==> src/rtl/dnn_stream_feeder_if.sv <==
// Host-side operand stream, datapath fire/result strobes and result stream
// seen by dnn_stream_feeder; slave is the feeder, master is its environment.
interface dnn_stream_feeder_if #(
   parameter int DW = 5,
   parameter int RW = 17
);
   logic              s_valid;
   logic [DW-1:0]     s_data;
   logic              s_ready;
   logic              reuse_w;
   logic [4*DW-1:0]   x_bus;
   logic [24*DW-1:0]  w_bus;
   logic              acc_in_ready;
   logic [RW-1:0]     acc_out0;
   logic [RW-1:0]     acc_out1;
   logic              acc_out0_ready;
   logic              acc_out1_ready;
   logic              m_valid;
   logic [RW-1:0]     m_data;
   logic              m_ready;
   logic              busy;
   logic              weights_valid;
   logic              timeout_err;

   modport slave (
      input  s_valid, s_data, reuse_w, acc_out0, acc_out1,
             acc_out0_ready, acc_out1_ready, m_ready,
      output s_ready, x_bus, w_bus, acc_in_ready, m_valid, m_data,
             busy, weights_valid, timeout_err
   );

   modport master (
      output s_valid, s_data, reuse_w, acc_out0, acc_out1,
             acc_out0_ready, acc_out1_ready, m_ready,
      input  s_ready, x_bus, w_bus, acc_in_ready, m_valid, m_data,
             busy, weights_valid, timeout_err
   );
endinterface

==> src/rtl/dnn_stream_feeder.sv <==
// Deserialises operand frames onto x/w buses, fires one inference, collects both
// results and returns them as a 2-beat stream; s_ready only in LOAD, results held under m_ready=0.
module dnn_stream_feeder #(
   parameter int DW      = 5,
   parameter int RW      = 17,
   parameter int TIMEOUT = 64
) (
   input  logic              clk,
   input  logic              rst_n,
   dnn_stream_feeder_if.slave io
);
   typedef enum logic [2:0] {S_LOAD, S_FIRE, S_WAIT, S_SEND0, S_SEND1} state_t;
   localparam int CW = $clog2(TIMEOUT) + 1;

   state_t               state_q, state_d;
   logic [4:0]           cnt_q, cnt_d, w_idx;
   logic                 short_q, short_d, short_now, last_word, hs;
   logic [3:0][DW-1:0]   x_q, x_d;
   logic [23:0][DW-1:0]  w_q, w_d;
   logic                 wv_q, wv_d, terr_q, terr_d;
   logic                 cap0_q, cap0_d, cap1_q, cap1_d;
   logic [RW-1:0]        r0_q, r0_d, r1_q, r1_d, m_data_q;
   logic [CW-1:0]        wcnt_q, wcnt_d;
   logic                 s_ready_q, acc_in_ready_q, busy_q, m_valid_q;

   assign hs        = s_ready_q & io.s_valid;
   assign w_idx     = cnt_q - 5'd4;
   // Frame length is decided by the first word of the frame only.
   assign short_now = (cnt_q == 5'd0) ? (io.reuse_w & wv_q) : short_q;
   assign last_word = short_now ? (cnt_q == 5'd3) : (cnt_q == 5'd27);

   always_comb begin
      state_d = state_q;
      cnt_d   = cnt_q;
      short_d = short_q;
      x_d     = x_q;
      w_d     = w_q;
      wv_d    = wv_q;
      terr_d  = terr_q;
      cap0_d  = cap0_q;
      cap1_d  = cap1_q;
      r0_d    = r0_q;
      r1_d    = r1_q;
      wcnt_d  = wcnt_q;
      case (state_q)
         S_LOAD: begin
            if (hs) begin
               short_d = short_now;
               if (cnt_q < 5'd4) x_d[cnt_q[1:0]] = io.s_data;
               else              w_d[w_idx]      = io.s_data;
               if (last_word) begin
                  cnt_d   = '0;
                  state_d = S_FIRE;
                  if (!short_now) wv_d = 1'b1;
               end else begin
                  cnt_d = cnt_q + 5'd1;
               end
            end
         end
         S_FIRE: begin
            terr_d  = 1'b0;
            cap0_d  = 1'b0;
            cap1_d  = 1'b0;
            wcnt_d  = '0;
            state_d = S_WAIT;
         end
         S_WAIT: begin
            if (io.acc_out0_ready && !cap0_q) begin
               cap0_d = 1'b1;
               r0_d   = io.acc_out0;
            end
            if (io.acc_out1_ready && !cap1_q) begin
               cap1_d = 1'b1;
               r1_d   = io.acc_out1;
            end
            wcnt_d = wcnt_q + CW'(1);
            // A capture completing in the final cycle still wins over the abort.
            if (cap0_d && cap1_d) begin
               state_d = S_SEND0;
            end else if (wcnt_q == CW'(TIMEOUT - 2)) begin
               terr_d  = 1'b1;
               state_d = S_LOAD;
            end
         end
         S_SEND0: if (io.m_ready) state_d = S_SEND1;
         S_SEND1: if (io.m_ready) state_d = S_LOAD;
         default: state_d = S_LOAD;
      endcase
   end

   always_ff @(posedge clk or negedge rst_n) begin
      if (!rst_n) begin
         state_q        <= S_LOAD;
         cnt_q          <= '0;
         short_q        <= 1'b0;
         x_q            <= '0;
         w_q            <= '0;
         wv_q           <= 1'b0;
         terr_q         <= 1'b0;
         cap0_q         <= 1'b0;
         cap1_q         <= 1'b0;
         r0_q           <= '0;
         r1_q           <= '0;
         wcnt_q         <= '0;
         s_ready_q      <= 1'b0;
         acc_in_ready_q <= 1'b0;
         busy_q         <= 1'b0;
         m_valid_q      <= 1'b0;
         m_data_q       <= '0;
      end else begin
         state_q        <= state_d;
         cnt_q          <= cnt_d;
         short_q        <= short_d;
         x_q            <= x_d;
         w_q            <= w_d;
         wv_q           <= wv_d;
         terr_q         <= terr_d;
         cap0_q         <= cap0_d;
         cap1_q         <= cap1_d;
         r0_q           <= r0_d;
         r1_q           <= r1_d;
         wcnt_q         <= wcnt_d;
         // Status outputs are registered from the next state so they read 0 in reset.
         s_ready_q      <= (state_d == S_LOAD);
         acc_in_ready_q <= (state_d == S_FIRE);
         busy_q         <= (state_d != S_LOAD);
         m_valid_q      <= (state_d == S_SEND0) || (state_d == S_SEND1);
         m_data_q       <= (state_d == S_SEND0) ? r0_d :
                           (state_d == S_SEND1) ? r1_d : '0;
      end
   end

   assign io.s_ready       = s_ready_q;
   assign io.x_bus         = x_q;
   assign io.w_bus         = w_q;
   assign io.acc_in_ready  = acc_in_ready_q;
   assign io.m_valid       = m_valid_q;
   assign io.m_data        = m_data_q;
   assign io.busy          = busy_q;
   assign io.weights_valid = wv_q;
   assign io.timeout_err   = terr_q;
endmodule

==> src/flat_wrapper.sv <==
// flat-port wrapper written by rule: the top's interface ports become plain ports
module dnn_stream_feeder_flat 
#(
   parameter int DW      = 5,
   parameter int RW      = 17,
   parameter int TIMEOUT = 64
)
  (clk, rst_n, io_s_valid, io_s_data, io_reuse_w, io_acc_out0, io_acc_out1, io_acc_out0_ready, io_acc_out1_ready, io_m_ready, io_s_ready, io_x_bus, io_w_bus, io_acc_in_ready, io_m_valid, io_m_data, io_busy, io_weights_valid, io_timeout_err);
  dnn_stream_feeder_if #(.DW(DW), .RW(RW)) io_i ();
  input  logic clk;
  input  logic rst_n;
  input wire logic [$bits(io_i.s_valid)-1:0] io_s_valid;
  input wire logic [$bits(io_i.s_data)-1:0] io_s_data;
  input wire logic [$bits(io_i.reuse_w)-1:0] io_reuse_w;
  input wire logic [$bits(io_i.acc_out0)-1:0] io_acc_out0;
  input wire logic [$bits(io_i.acc_out1)-1:0] io_acc_out1;
  input wire logic [$bits(io_i.acc_out0_ready)-1:0] io_acc_out0_ready;
  input wire logic [$bits(io_i.acc_out1_ready)-1:0] io_acc_out1_ready;
  input wire logic [$bits(io_i.m_ready)-1:0] io_m_ready;
  output wire logic [$bits(io_i.s_ready)-1:0] io_s_ready;
  output wire logic [$bits(io_i.x_bus)-1:0] io_x_bus;
  output wire logic [$bits(io_i.w_bus)-1:0] io_w_bus;
  output wire logic [$bits(io_i.acc_in_ready)-1:0] io_acc_in_ready;
  output wire logic [$bits(io_i.m_valid)-1:0] io_m_valid;
  output wire logic [$bits(io_i.m_data)-1:0] io_m_data;
  output wire logic [$bits(io_i.busy)-1:0] io_busy;
  output wire logic [$bits(io_i.weights_valid)-1:0] io_weights_valid;
  output wire logic [$bits(io_i.timeout_err)-1:0] io_timeout_err;
  assign io_i.s_valid = io_s_valid;
  assign io_i.s_data = io_s_data;
  assign io_i.reuse_w = io_reuse_w;
  assign io_i.acc_out0 = io_acc_out0;
  assign io_i.acc_out1 = io_acc_out1;
  assign io_i.acc_out0_ready = io_acc_out0_ready;
  assign io_i.acc_out1_ready = io_acc_out1_ready;
  assign io_i.m_ready = io_m_ready;
  assign io_s_ready = io_i.s_ready;
  assign io_x_bus = io_i.x_bus;
  assign io_w_bus = io_i.w_bus;
  assign io_acc_in_ready = io_i.acc_in_ready;
  assign io_m_valid = io_i.m_valid;
  assign io_m_data = io_i.m_data;
  assign io_busy = io_i.busy;
  assign io_weights_valid = io_i.weights_valid;
  assign io_timeout_err = io_i.timeout_err;
  dnn_stream_feeder #(.DW(DW), .RW(RW), .TIMEOUT(TIMEOUT)) u_core (.clk(clk), .rst_n(rst_n), .io(io_i));
endmodule
==> config.mk <==
export PLATFORM = ihp-sg13g2
export DESIGN_NAME = dnn_stream_feeder_flat
export DESIGN_NICKNAME = d
export VERILOG_FILES = /design/src/rtl/dnn_stream_feeder_if.sv /design/src/rtl/dnn_stream_feeder.sv /design/src/flat_wrapper.sv
export SDC_FILE = /design/constraint.sdc
export NUM_CORES = 1
export LEC_CHECK = 0
export BUFFER_PORTS_ARGS = -buffer_cell sg13g2_buf_2
export CAP_MARGIN = 25
export CELL_PAD_IN_SITES_DETAIL_PLACEMENT = 0
export CELL_PAD_IN_SITES_GLOBAL_PLACEMENT = 2
export CORE_MARGIN = 20
export CORE_UTILIZATION = 39
export DETAILED_ROUTE_END_ITERATION = 8
export GPL_ROUTABILITY_DRIVEN = 0
export PLACE_DENSITY_LB_ADDON = 0.1
export SLEW_MARGIN = 10
export SYNTH_ARGS = -nofsm -noshare
export SYNTH_HDL_FRONTEND = slang
export SYNTH_SLANG_ARGS = --single-unit
==> constraint.sdc <==
create_clock -name clk -period 1.5 [get_ports clk]
set_input_delay 0.45 -clock clk [delete_from_list [all_inputs] [get_ports clk]]
set_output_delay 0.45 -clock clk [all_outputs]
set_load 0.005 [all_outputs]
==> results_dict.tcl, run 1 <==
set metrics [dict create \
    startpoint_type "flop" \
    cp.arrival_ns 1.54 \
    routed_via_density 6.12 \
    drive_gt1_share_pct 32.9 \
    slew_viol_final 0 \
    firstDrtPassIters 4 \
    cts_tree "built" \
    path_clk_slew_ns 0.03 \
    diodes 0 \
    critPathMaxFanout 7 \
    clock_sinks 215 \
    syn_area_per_cell_um2 25.5 \
    wire_per_inst_um 37.1 \
    slew_headroom_pct 88.5 \
    hold_viol 0 \
    criticalPathCategory "flop to flop" \
    die_area_mm2 0.0594 \
    synth_warnings 1 \
    yosysUniqueCellTypes 30 \
    yosysMostFrequentCell "dfrbpq_1" \
    pin_count 209 \
    ff2ff_setup_slack_ns 0.13 \
    syn_to_final_growth_pct 24.5 \
    yosysTopAreaCellShare_pct 65.0 \
    maxCapViolCount 0 \
    ys_ff_latch 215 \
    finalSetupViolations 0 \
    rsz0062_at_grt "no" \
    hold_class "flop to flop" \
    hold_depth 2 \
    drv_fanout 0 \
    core_area_mm2 0.0408 \
    grt_overflow 0 \
    status "finished clean" \
    dr.max_layer_used "Metal4" \
    synth_area_mm2 0.0162 \
    portBuffers 208 \
    cts_buffers 32 \
    clk_path_buf_depth 3 \
    synth_cells 634 \
    yosysTopAreaCell "dfrbpq_1" \
    yosys-top-cells-area "dfrbpq_1 (65%), mux2_1 (20%), a21o_1 (1.6%)" \
    synth_nets 680 \
    finalWirelength_um 35300 \
    ant_nets 0 \
    hp-start "u_core.io.timeout_err$_DFFE_PN0P_" \
    grt_pass1_vias 6521 \
    grt_max_degree 9 \
    synth_common_cells "dfrbpq_1 (215), mux2_1 (176), buf_1 (25)" \
    end_kind "flop" \
    num_rows 53 \
    grt_pass1_wl_um 51700 \
    fin_nets 998 \
    nWellTaps 0 \
    initial_utilization_pct 39.7 \
    clkLatencyLatePin_ns 0.31 \
    track_usage_pct 7.74 \
    power_mw 16.5 \
    cts_resized 0 \
    metal2Wirelength_um 17700 \
    drt_iter0_drc 246 \
    fmax_mhz 732 \
    r2r_end "u_core.io.w_bus[10]$_DFFE_PN0P_" \
    dr_wl_metal3_um 17100 \
    drc 0 \
    vias 5825 \
    hpwlAfterDp_um 27600 \
    skew_ns 0.0159 \
    wl_metal4_um 416 \
    ir_drop_mv 8.18 \
    worstPathRequired_ns 1.68 \
    synth_ff_type "dfrbpq_1" \
    max_slew.worst_pin.slew_ns 0.288 \
    min_to "u_core.io.timeout_err$_DFFE_PN0P_" \
    reg2regPathDepth 7 \
    finalSetupTns_ns 0 \
    die_h_um 244 \
    power_density_mw_per_mm2 819 \
    cts_root_buffer "buf_8" \
    leakagePower_nw 1450 \
    die_w_um 244 \
    period_share_pct 91.0 \
    htreeDepth 2 \
    synth-seq-area-share_pct 65.0 \
    fin_util_pct 49.5 \
    fin_crit_ns 1.37 \
    r2r_start "u_core.state_q[1]$_DFF_PN0_" \
    antenna_found_initial 0 \
    final.fill_count 2204 \
]
-- cell usage in the layout (no fill, tap or decap), types with 9 or more instances in the layout --
cell,netlist,final
buf_1,25,78
nand3_1,19,19
buf_2,19,245
nor2_1,9,9
inv_1,11,12
dfrbpq_1,215,215
buf_16,0,28
nand2_1,10,10
buf_8,5,18
nor2b_1,24,24
o21ai_1,23,23
nand4_1,9,9
nand2b_1,10,10
mux2_1,176,176
a21o_1,20,20
-- layer usage --
| metal | global-route usage (%) | vias to the layer above |
|---|---|---|
| Metal3 | 13.4 | 59 |
| Metal2 | 17.9 | 2735 |
| Metal5 | 0 | - |
| Metal1 | - | 3031 |
| Metal4 | 0.0890 | 0 |
-- worst max path at each step --
| stage | from | endpoint | slack [ns] | cells past startpoint |
|---|---|---|---|---|
| final | u_core.state_q[1]$_DFF_PN0_ | u_core.io.w_bus[10]$_DFFE_PN0P_ | 0.13 | 7 |
| after CTS | u_core.state_q[1]$_DFF_PN0_ | u_core.io.w_bus[11]$_DFFE_PN0P_ | 0.09 | 7 |
| after global routing | u_core.state_q[1]$_DFF_PN0_ | u_core.io.w_bus[13]$_DFFE_PN0P_ | 0.005 | 7 |
| after global placement | io_s_valid | u_core.io.w_bus[13]$_DFFE_PN0P_ | -0.01 | 7 |
| after floorplan | io_s_valid | u_core.io.w_bus[10]$_DFFE_PN0P_ | 0.17 | 7 |
| after detailed placement | io_s_valid | u_core.io.w_bus[11]$_DFFE_PN0P_ | -0.03 | 7 |
-- flip-flops by register name, indices dropped and copies added (netlist names) --
| signal | flops |
|---|---|
| u_core.r1_q | 17 |
| u_core.io.x_bus | 20 |
| u_core.io.acc_in_ready | 1 |
| u_core.io.m_data | 17 |
| u_core.short_q | 1 |
| u_core.cnt_q | 5 |
| u_core.io.busy | 1 |
| u_core.io.weights_valid | 1 |
| u_core.state_q | 3 |
| u_core.io.timeout_err | 1 |
| u_core.cap0_q | 1 |
| u_core.io.s_ready | 1 |
| u_core.cap1_q | 1 |
| u_core.r0_q | 17 |
| u_core.io.m_valid | 1 |
| u_core.io.w_bus | 120 |
| u_core.wcnt_q | 7 |
-- worst max-delay path: stages, from the launching register on --
cell and delay (ns):
dfrbpq_1 0.22, nor3_2 0.13, and3_1 0.17, nor2b_2 0.18, buf_1 0.13, nand4_1 0.13
buf_2 0.14, mux2_1 0.14
-- final cells by class --
cell class | instances | area, um2 | share of cell area [%]
flip-flops and latches | 215 | 10500 | 52.2
clock inverters | 1 | 5.44 | 0.0270
repair buffers | 342 | 3180 | 15.8
clock buffers | 33 | 1390 | 6.88
multi-input cells | 350 | 5000 | 24.8
inverters | 11 | 59.9 | 0.297
-- stage by stage --
step | hold slack, ns | worst slack (ns) | cells | area, um2
2_1_floorplan | 0.277 | 0.166 | 634 | 16200
3_3_place_gp | 0.293 | -0.0126 | 914 | 18700
3_5_place_dp | 0.303 | -0.0251 | 914 | 18700
4_1_cts | 0.311 | 0.0902 | 948 | 20100
5_1_grt | 0.302 | 0.00501 | 952 | 20200
6_report | 0.312 | 0.135 | 952 | 20200
-- kinds of logic (layout without fill, tap and decap cells) --
logic type / after synthesis / in the layout / share of synthesized area [%]
DFF: 215 / 215 / 65.0
muxes: 176 / 176 / 19.7
AOI/OAI and AO/OA: 55 / 55 / 3.60
xor gates and xnor gates: 2 / 2 / 0.179
and+or+nand+nor: 117 / 117 / 7.37
buffers and inverters: 69 / 387 / 4.09
-- report_power, final --
part,internal (mW),switching (mW)
Clock,2.94,1.61
Combinational,1.24,1.10
Sequential,9.26,0.365
Total,13.4,3.07
-- timing repair --
item                       4_1_cts  5_1_grt
hold buffers                     0        0
setup buffers                    0        4
setup endpoints to repair        0        6
(Power assumes the default switching activity.)
==> inputs of run 2 (changes only) <==
CORE_ASPECT_RATIO = 0.9   (was unset)
==> results_dict.tcl, run 2 (synthesis results as in run 1) <==
set metrics [dict create \
    status "finished clean" \
    fin_crit_ns 1.35 \
    finalSetupViolations 0 \
    slew_headroom_pct 90.5 \
    hpwlAfterDp_um 27600 \
    num_rows 50 \
    nWellTaps 0 \
    holdBufCountCts 0 \
    slew_viol_final 0 \
    max_slew.worst_pin.slew_ns 0.239 \
    drc 0 \
    hold_class "flop to flop" \
    ant_nets 0 \
    worstPathRequired_ns 1.68 \
    startpoint_type "flop" \
    hold_slack_ns 0.291 \
    end_kind "flop" \
    die_w_um 255 \
    fin_cells 945 \
    drive_gt1_share_pct 32.9 \
    core_area_mm2 0.0406 \
    htreeDepth 2 \
    track_usage_pct 7.62 \
    clk_path_buf_depth 3 \
    cts_resized 0 \
    pin_count 209 \
    firstDrtPassIters 4 \
    wire_per_inst_um 37.0 \
    maxCapViolCount 0 \
    leakagePower_nw 1420 \
    syn_to_final_growth_pct 25.2 \
    grt_pass1_vias 6690 \
    cts_root_buffer "buf_8" \
    path_clk_slew_ns 0.03 \
    clkLatencyLatePin_ns 0.31 \
    grt_pass1_wl_um 51900 \
    criticalPathCategory "flop to flop" \
    cp.arrival_ns 1.53 \
    fin_nets 991 \
    grt_max_degree 9 \
    diodes 0 \
    finalSetupTns_ns 0 \
    dp_cells 911 \
    drv_fanout 0 \
    routed_via_density 6.18 \
    cts_buffers 32 \
    finalWirelength_um 34900 \
    cts_tree "built" \
    postCtsSetupBuffers 0 \
    vias 5841 \
    critPathMaxFanout 8 \
    layout_commonest_cell "buf_2" \
    final_cell_mix "buf_2 (231), dfrbpq_1 (215), mux2_1 (176)" \
    die_area_mm2 0.0594 \
    die_h_um 233 \
    ir_drop_mv 10.2 \
    skew_ns 0.0153 \
    power_density_mw_per_mm2 815 \
    hold_viol 0 \
    clock_sinks 215 \
    initial_utilization_pct 39.9 \
    period_share_pct 90.0 \
    drt_iter0_drc 217 \
    fmax_mhz 741 \
    rsz0062_at_grt "no" \
    antenna_found_initial 0 \
    largest_register_ffs 120 \
    portBuffers 208 \
    grt_overflow 0 \
]
## run 2: cell count changes in the layout (fill, tap and decap cells not counted)
cell and delta:
buf_8 +10, buf_4 +2, buf_2 -14, buf_1 -5
## run 2: layout make-up
cell class,count,area (um2)
fill,2216,20300
timing repair buffer,335,3280
sequential,215,10500
clock buffer,33,1390
multi-input combinational,350,5000
inverter,11,59.9
clock inverter,1,5.44
## run 2: layer usage
metal / up-vias / wire length [um] / track usage (%)
Metal5: - / 0 / 0
Metal4: 0 / 134 / 0
Metal3: 19 / 17100 / 13.4
Metal2: 2799 / 17700 / 17.4
Metal1: 3023 / - / -
## run 2: power by group
group	total (mW)	internal (mW)	switching, mW
Sequential	9.62	9.26	0.366
Combinational	2.34	1.25	1.09
Clock	4.54	2.94	1.60
Total	16.5	13.5	3.06
## run 2: critical path: stages (launching register included)
cell and delay (ns):
dfrbpq_1 0.29, buf_1 0.22, nor2b_1 0.24, nand4_1 0.17, buf_2 0.16, mux2_1 0.16
## run 2: stage by stage
stage	instance area [um2]	utilization (%)	power (mW)	setup slack [ns]
2_1_floorplan	16200	-	11.0	0.166
3_3_place_gp	18900	46.5	12.0	0.0374
3_5_place_dp	18900	46.5	12.1	0.0215
4_1_cts	20300	50.0	16.6	0.142
5_1_grt	20300	50.0	17.1	0.0301
6_report	20300	50.0	16.5	0.150
## run 2: path summary, 6_finish.rpt
| check | slack (ns) | startpoint | cells after the start | to |
|---|---|---|---|---|
| max | 0.15 | u_core.cnt_q[1]$_DFFE_PN0P_ | 5 | u_core.io.w_bus[111]$_DFFE_PN0P_ |
| min | 0.29 | u_core.io.weights_valid$_DFFE_PN0P_ | 1 | u_core.io.weights_valid$_DFFE_PN0P_ |
| max reg2reg | 0.15 | u_core.cnt_q[1]$_DFFE_PN0P_ | 5 | u_core.io.w_bus[111]$_DFFE_PN0P_ |
| min reg2reg | 0.29 | u_core.io.weights_valid$_DFFE_PN0P_ | 1 | u_core.io.weights_valid$_DFFE_PN0P_ |
| max in group asynchronous | 0.58 | rst_n | 3 | u_core.io.w_bus[108]$_DFFE_PN0P_ |
| min in group asynchronous | 0.57 | rst_n | 2 | u_core.io.w_bus[73]$_DFFE_PN0P_ |
